## config.mk

```make
export PLATFORM = ihp-sg13g2
export DESIGN_NAME = dmem_arbiter
export DESIGN_NICKNAME = d
export VERILOG_FILES = /design/src/rtl/dmem_arb_pkg.sv /design/src/rtl/dmem_arbiter_rr.sv /design/src/rtl/dmem_arbiter.sv
export SDC_FILE = /design/constraint.sdc
export NUM_CORES = 1
export LEC_CHECK = 0
export ABC_AREA = 1
export BUFFER_PORTS_ARGS = -buffer_cell sg13g2_buf_4
export CAP_MARGIN = 0
export CORE_MARGIN = 25
export CORE_UTILIZATION = 25
export CTS_BUF_LIST = sg13g2_buf_8
export CTS_CLUSTER_DIAMETER = 50
export DETAILED_ROUTE_END_ITERATION = 10
export PLACE_DENSITY = 0.56
export SYNTH_ARGS = -nofsm -noshare
export SYNTH_HDL_FRONTEND = slang
export SYNTH_SLANG_ARGS = --single-unit
```

## constraint.sdc

```tcl
create_clock -name clk -period 1.96 [get_ports clk]
set_input_delay 0 -clock clk [delete_from_list [all_inputs] [get_ports clk]]
set_output_delay 0 -clock clk [all_outputs]
set_load 0.02 [all_outputs]
```

## src/rtl/dmem_arb_pkg.sv

```systemverilog
// Shared types and constants for the data-memory arbiter: FSM state encoding,
// requester port indices and default widths.
package dmem_arb_pkg;

  localparam int DEF_ADDR_W       = 32;
  localparam int DEF_DATA_W       = 32;
  localparam int DEF_MEM_DEPTH    = 4;
  localparam int DEF_READ_LATENCY = 1;

  localparam logic PORT_CPU = 1'b0;
  localparam logic PORT_DBG = 1'b1;

  typedef enum logic [1:0] {
    IDLE  = 2'd0,
    ISSUE = 2'd1,
    WAIT  = 2'd2,
    RESP  = 2'd3
  } state_t;

  function automatic logic other_port(input logic port);
    return (port == PORT_CPU) ? PORT_DBG : PORT_CPU;
  endfunction

endpackage

```

## src/rtl/dmem_arbiter_rr.sv

```systemverilog
// Two-input round-robin grant. The pointer names the port that wins a tie and
// moves to the loser of each accepted arbitration.
module rr_arb2
  import dmem_arb_pkg::*;
(
  input  logic       clk,
  input  logic       reset,
  input  logic [1:0] req,
  input  logic       accept,
  output logic [1:0] grant
);

  logic       r_ptr;
  logic [1:0] w_grant;

  // One-hot grant from the request pair and the tie-break pointer
  always_comb begin
    w_grant = 2'b00;
    case (req)
      2'b01:   w_grant = 2'b01;
      2'b10:   w_grant = 2'b10;
      2'b11: begin
        if (r_ptr == PORT_DBG) begin
          w_grant = 2'b10;
        end else begin
          w_grant = 2'b01;
        end
      end
      default: w_grant = 2'b00;
    endcase
  end

  assign grant = w_grant;

  // Pointer update: only an accepted grant moves it, to the non-winning port
  always_ff @(posedge clk) begin
    if (reset) begin
      r_ptr <= PORT_CPU;
    end else if (accept) begin
      r_ptr <= other_port(w_grant[1]);
    end else begin
      r_ptr <= r_ptr;
    end
  end

endmodule

```

## src/rtl/dmem_arbiter.sv

```systemverilog
// Arbiter and sequencer placing the CPU and debug/loader requesters onto the
// single-port data memory, with fixed-latency read-data return.
module dmem_arbiter
  import dmem_arb_pkg::*;
#(
  parameter int ADDR_W       = DEF_ADDR_W,
  parameter int DATA_W       = DEF_DATA_W,
  parameter int MEM_DEPTH    = DEF_MEM_DEPTH,
  parameter int READ_LATENCY = DEF_READ_LATENCY
) (
  input  logic              clk,
  input  logic              reset,
  input  logic              req0_valid,
  input  logic              req0_write,
  input  logic [ADDR_W-1:0] req0_addr,
  input  logic [DATA_W-1:0] req0_wdata,
  output logic              req0_ready,
  output logic              req0_rvalid,
  output logic [DATA_W-1:0] req0_rdata,
  input  logic              req1_valid,
  input  logic              req1_write,
  input  logic [ADDR_W-1:0] req1_addr,
  input  logic [DATA_W-1:0] req1_wdata,
  output logic              req1_ready,
  output logic              req1_rvalid,
  output logic [DATA_W-1:0] req1_rdata,
  output logic              memRead,
  output logic              memWrite,
  output logic [ADDR_W-1:0] address,
  output logic [DATA_W-1:0] dataIn,
  input  logic [DATA_W-1:0] memDataOut
);

  localparam logic [ADDR_W-1:0] DEPTH_A = ADDR_W'(MEM_DEPTH);
  localparam logic [2:0]        LAT_C   = 3'(READ_LATENCY);

  state_t      r_state;
  logic        r_win;
  logic        r_write;
  logic        r_in_range;
  logic [2:0]  r_cnt;

  logic [1:0]        w_req;
  logic [1:0]        w_grant;
  logic              w_accept;
  logic              w_sel_write;
  logic [ADDR_W-1:0] w_sel_addr;
  logic [DATA_W-1:0] w_sel_wdata;
  logic              w_sel_in_range;

  assign w_req    = {req1_valid, req0_valid};
  assign w_accept = (r_state == IDLE) && (w_req != 2'b00) && !reset;

  rr_arb2 u_rr_arb2 (
    .clk    (clk),
    .reset  (reset),
    .req    (w_req),
    .accept (w_accept),
    .grant  (w_grant)
  );

  // The ready pulse must coincide with the accept cycle, so it stays combinational
  assign req0_ready = w_accept && w_grant[0];
  assign req1_ready = w_accept && w_grant[1];

  assign w_sel_write    = w_grant[1] ? req1_write : req0_write;
  assign w_sel_addr     = w_grant[1] ? req1_addr  : req0_addr;
  assign w_sel_wdata    = w_grant[1] ? req1_wdata : req0_wdata;
  assign w_sel_in_range = (w_sel_addr < DEPTH_A);

  // Sequencer FSM; strobes are registered so they are high only during ISSUE
  always_ff @(posedge clk) begin
    if (reset) begin
      r_state     <= IDLE;
      r_win       <= PORT_CPU;
      r_write     <= 1'b0;
      r_in_range  <= 1'b0;
      r_cnt       <= 3'd0;
      memRead     <= 1'b0;
      memWrite    <= 1'b0;
      address     <= {ADDR_W{1'b0}};
      dataIn      <= {DATA_W{1'b0}};
      req0_rvalid <= 1'b0;
      req1_rvalid <= 1'b0;
      req0_rdata  <= {DATA_W{1'b0}};
      req1_rdata  <= {DATA_W{1'b0}};
    end else begin
      memRead     <= 1'b0;
      memWrite    <= 1'b0;
      req0_rvalid <= 1'b0;
      req1_rvalid <= 1'b0;
      case (r_state)
        IDLE: begin
          if (w_accept) begin
            r_win      <= w_grant[1];
            r_write    <= w_sel_write;
            r_in_range <= w_sel_in_range;
            address    <= w_sel_addr;
            dataIn     <= w_sel_wdata;
            memWrite   <= w_sel_in_range && w_sel_write;
            memRead    <= w_sel_in_range && !w_sel_write;
            r_state    <= ISSUE;
          end
        end
        ISSUE: begin
          if (r_write) begin
            r_state <= IDLE;
          end else begin
            r_cnt   <= LAT_C;
            r_state <= WAIT;
          end
        end
        WAIT: begin
          if (r_cnt == 3'd1) begin
            // Out-of-range reads return zero rather than whatever the memory drives
            if (r_win == PORT_DBG) begin
              req1_rdata  <= r_in_range ? memDataOut : {DATA_W{1'b0}};
              req1_rvalid <= 1'b1;
            end else begin
              req0_rdata  <= r_in_range ? memDataOut : {DATA_W{1'b0}};
              req0_rvalid <= 1'b1;
            end
            r_state <= RESP;
          end else begin
            r_cnt <= r_cnt - 3'd1;
          end
        end
        RESP: begin
          r_state <= IDLE;
        end
        default: begin
          r_state <= IDLE;
        end
      endcase
    end
  end

endmodule

```

Yosys cells after proc, flatten, opt, wreduce, memory -nomap -nowiden. Index checks and enable logic that the tools add are counted.

Flip-flop bits (word level): 141. Input bits: 166. Output and inout port bits: 134. Logic and storage cells: 66.

Add/sub/neg operators: 1. $lt $le $gt $ge: 1. Equality and inequality tests: 11. Mux-type cells: 16. Bitwise operators: 5. Reductions and logical operators: 18.

Operators by type and width (number): 2-to-1 mux 32 bit (3); < comparator 32 x 3 -> 1 bit (second input constant) (1); AND reduction 3 bit (3); == test 2 bit (second input constant) (4); 2-to-1 mux 2 bit (4); != test 2 bit (second input constant) (4); one-hot mux 2 bit (4 select lines) (1); logical AND 1 bit (6); 2-to-1 mux 3 bit (2); one-hot mux 2 bit (3 select lines) (1); one-hot mux 3 bit (2 select lines) (1); OR reduction 3 bit (2); NOT 1 bit (5); == test 2 x 1 -> 1 bit (second input constant) (2); 2-to-1 mux 1 bit (4); AND reduction 2 bit (2); nonzero test 2 bit (2); == test 3 x 1 -> 1 bit (second input constant) (1); subtractor 3 x 1 -> 3 bit (second input constant) (1); zero test 1 bit (2); zero test 2 bit (1).

Logic depth before layout (Yosys ltp).
Depth in word-level cells: 5. Depth in mapped cells: 13. Gate-level depth less buffers: 11.

Cells and area by module. A second synthesis with hierarchy kept.

Cell total of the unflattened synthesis: 807. Area, all modules: 13061.9 µm².

By module, submodules not included: dmem_arbiter (instances 1, cells an instance 795, area an instance 12911.3 µm², sequential area each 6858.4 µm²); rr_arb2 (instances 1, cells an instance 12, area an instance 150.6 µm², sequential area each 49.0 µm²).

Worst setup path before layout. Ideal clock, no wire load.

Path kind: reg-to-reg. Start point: register u_rr_arb2.r_ptr. End point: register r_in_range. Library setup time: 0.124 ns. Data arrival time: 0.944 ns. Setup slack: 0.892 ns. Stages on the path, launching flop included: 12. Period minus slack after synthesis: 1.068 ns. Path through: dfrbpq_1 inv_4 nand2_2 nand2_2 buf_8 nand2_2 nand3_1 nor2_2 nand2_2 nor2_2 nand2_2 a21oi_2.

Word-level cells in the longest chain between the ends: 4.

RTL lines: from (decl) (line dmem_arbiter_rr.sv:13) `logic r_ptr;`; from (signal assigned) (line dmem_arbiter_rr.sv:40) `r_ptr <= other_port(w_grant[1]);`; from (signal assigned) (line dmem_arbiter_rr.sv:42) `r_ptr <= r_ptr;`; 2-to-1 mux 2 bit (line dmem_arbiter_rr.sv:23) `if (r_ptr == PORT_DBG) begin`; one-hot mux 2 bit (3 select lines) (line dmem_arbiter_rr.sv:19) `case (req)`; 2-to-1 mux 32 bit (line dmem_arbiter.sv:67) `assign w_sel_addr = w_grant[1] ? req1_addr : req0_addr;`; < comparator 32 x 3 -> 1 bit (line dmem_arbiter.sv:69) `assign w_sel_in_range = (w_sel_addr < DEPTH_A);`; to (signal assigned) (line dmem_arbiter.sv:97) `r_in_range <= w_sel_in_range;`; to (decl) (line dmem_arbiter.sv:40) `logic r_in_range;`.

Every way passes these cells. A chain may end at the register's enable or synchronous reset.

Final worst setup path.
Start point: register u_rr_arb2.r_ptr. End point: register dataIn[7].

Word-level cells in the longest chain between the ends: 3.

RTL lines: 2-to-1 mux 2 bit (line dmem_arbiter_rr.sv:23); one-hot mux 2 bit (3 select lines) (line dmem_arbiter_rr.sv:19); 2-to-1 mux 32 bit (line dmem_arbiter.sv:68) `assign w_sel_wdata = w_grant[1] ? req1_wdata : req0_wdata;`; to (signal assigned) (line dmem_arbiter.sv:82) `dataIn <= {DATA_W{1'b0}};`; to (signal assigned) (line dmem_arbiter.sv:99) `dataIn <= w_sel_wdata;`; to (decl) (line dmem_arbiter.sv:30) `output logic [DATA_W-1:0] dataIn,`.

Every way passes these cells.

==> impl_metrics.ini <==
[timing]
rsz0062_at_grt = no
max_clock_freq_mhz = 575
fin_crit_ps = 1740
max_slew_margin = 0.883
hold_viol_final = 0
skew_ps = 13.8
slew_violations = 0
setup_tns_ps = 0
drv_fanout = 1
worst_pin_slew_ps = 293
fin_crit_sh = 0.887
setup_viol = 0

[global_routing]
grt.total_usage = 0.0708
globalRouteOverflowTotal = 0
grt_max_degree = 17
grt_pass1_wl_mm = 57.9
antenna_found_initial = 0
first_global_vias = 7548

[clocking]
cts-root-buf = buf_8
cts_setup_buffers = 0
clk_pin_slew_worst_paths_ps = 30
cts.sinks = 141
clk_latency_ps = 310
clk_path_buf_depth = 3
cts_tree = done
cts_made_buffers = 49
cts.htree.levels = 5

[setup_path]
critPathKind = flop to flop
path_max_fanout = 8
arrival_ps = 1910
crit_path_end_kind = flop
crit_path_start_kind = flop
worst-endpoint-required_ps = 2130

[route]
wl_metal4_um = 506
ant_nets = 0
top_layer = Metal4
wl_per_cell_um = 28.2
wl_metal3_mm = 19.1
avgViaCountPerCell = 5.00
vias = 7055
drtIter0Drc = 308
dr.pass1.iters = 4
wirelength_mm = 39.8
drcViolationCount = 0
wl_metal2_mm = 20.2

[flow_run]
maxCapViolCount = 0

[floorplanning]
initial_core_util = 0.253
die_w_um = 271
taps = 0
num_io_pins = 300
core_um2 = 48300
rows = 58
die_area_um2 = 73600
die_h_um = 271

[finish]
nFillCells = 2897
nets = 1567
final_common_cell = buf_4
design_area_um2 = 21300
syn_to_final_growth_pct = 73.8
antenna_cells = 0
layout_common_cells = buf_4, dlygate4sd3_1, dfrbpq_1, tiehi, nand2_1
layout-drive-gt1-share = 0.281

[logic_synthesis]
syn_inst = 729
synth_area_leaders = dfrbpq_1, o21ai_1, a21oi_1, nand2_1, nand3_1
synth_top_area_cell = dfrbpq_1
synth_area_um2 = 12200
synth-seq-cells = 141
ys_seq_area_frac = 0.565
synthFlopType = dfrbpq_1
synth_cell_types = 28
ys_warn_count = 1
synth_top_area_frac = 0.565
avgSynthCellArea_um2 = 16.8

[placed_design]
portBuffers = 299
placed_area_um2 = 17600
dp_hpwl_mm = 31.5
place_congestion = 0.597

[outcome]
status = finished with violations
violations = max-fanout violations

[worst_hold_path]
hp-class = input pin to flop

[power_and_ir_drop]
pwr_density_cell_nw_per_um2 = 390
power_uw = 8300
ir_drop_v = 0.00493
static-leakage-power_uw = 1.87
cell families after synthesis:
logic type	Yosys count	share of synthesized area
buf+inv	91	0.0691
xor+xnor	1	0.00119
flops	141	0.565
compound gates	223	0.175
other cells	1	0.000593
simple gates	272	0.190
metal layers:
layer | track usage | vias up
Metal4 | 0.00130 | 0
Metal5 | 0 | -
Metal2 | 0.163 | 3187
Metal3 | 0.123 | 81
Metal1 | - | 3787
what timing repair did:
item	CTS	global route
endpoints found under the hold margin	127	3
gates resized for setup	0	4
setup endpoints to repair	0	7
hold buffers	145	3
worst max-delay path, cell delays in order (launching register included):
cell	delay (ps)
dfrbpq_1	210
inv_4	40
nand2_2	70
nand2_2	90
buf_2	160
nor2_1	100
buf_2	160
buf_1	180
a221oi_1	100
dlygate4sd3_1	420
nor2_1	60
sequential cells by signal, indices dropped and copies added, names as in the netlist:
name	count
req1_rdata	32
address	32
u_rr_arb2.r_ptr	1
r_state	2
r_in_range	1
req1_rvalid	1
memRead	1
memWrite	1
r_win	1
dataIn	32
r_write	1
r_cnt	3
req0_rdata	32
req0_rvalid	1
power by group:
part	internal, uW	switching, uW	total, uW
registers	4170	79.8	4250
clock network	1850	963	2810
logic	695	554	1250
total	6710	1600	8300
final cells by class:
type,instances,area [um^2],share of cell area
clock buffers,49,1160,0.0543
clock inverters,13,70.8,0.00333
tie cells,141,1020,0.0481
repair buffers,541,7450,0.350
inverters,31,181,0.00853
flip-flops and latches,141,6910,0.325
multi-input cells,496,4480,0.211
stage by stage:
step | util | setup slack, ps | cells | hold slack [ps]
after floorplan | - | 892 | 869 | 114
after global placement | 0.365 | 467 | 1202 | 153
after detailed placement | 0.365 | 435 | 1202 | 164
after CTS | 0.439 | 203 | 1409 | 4.57
after global routing | 0.440 | 16.8 | 1412 | 1.76
final | 0.440 | 221 | 1412 | 22.0
worst paths after layout:
kind | cells after the start | start | slack (ps) | end
max | 10 | u_rr_arb2.r_ptr$_SDFFE_PP0P_ | 220 | dataIn[7]$_SDFFE_PP0P_
min | 5 | req1_addr[17] | 20 | address[17]$_SDFFE_PP0P_
min reg2reg | 2 | req0_rdata[24]$_SDFFE_PP0P_ | 290 | req0_rdata[24]$_SDFFE_PP0P_
max reg2reg | 10 | u_rr_arb2.r_ptr$_SDFFE_PP0P_ | 220 | dataIn[7]$_SDFFE_PP0P_
synth_stat cells, types with 9 or more instances:
| master | instances |
|---|---|
| buf_2 | 16 |
| a21oi_1 | 92 |
| nor2_1 | 48 |
| a22oi_1 | 23 |
| nor2_2 | 11 |
| o21ai_1 | 94 |
| dfrbpq_1 | 141 |
| nand3_1 | 42 |
| nand2_1 | 97 |
| nor2b_1 | 13 |
| nand2b_1 | 31 |
| inv_1 | 26 |
| a221oi_1 | 12 |
| buf_8 | 10 |
| nand2b_2 | 13 |
| buf_1 | 29 |
| nand2_2 | 9 |
No activity file was read; power rests on OpenSTA's default activity.
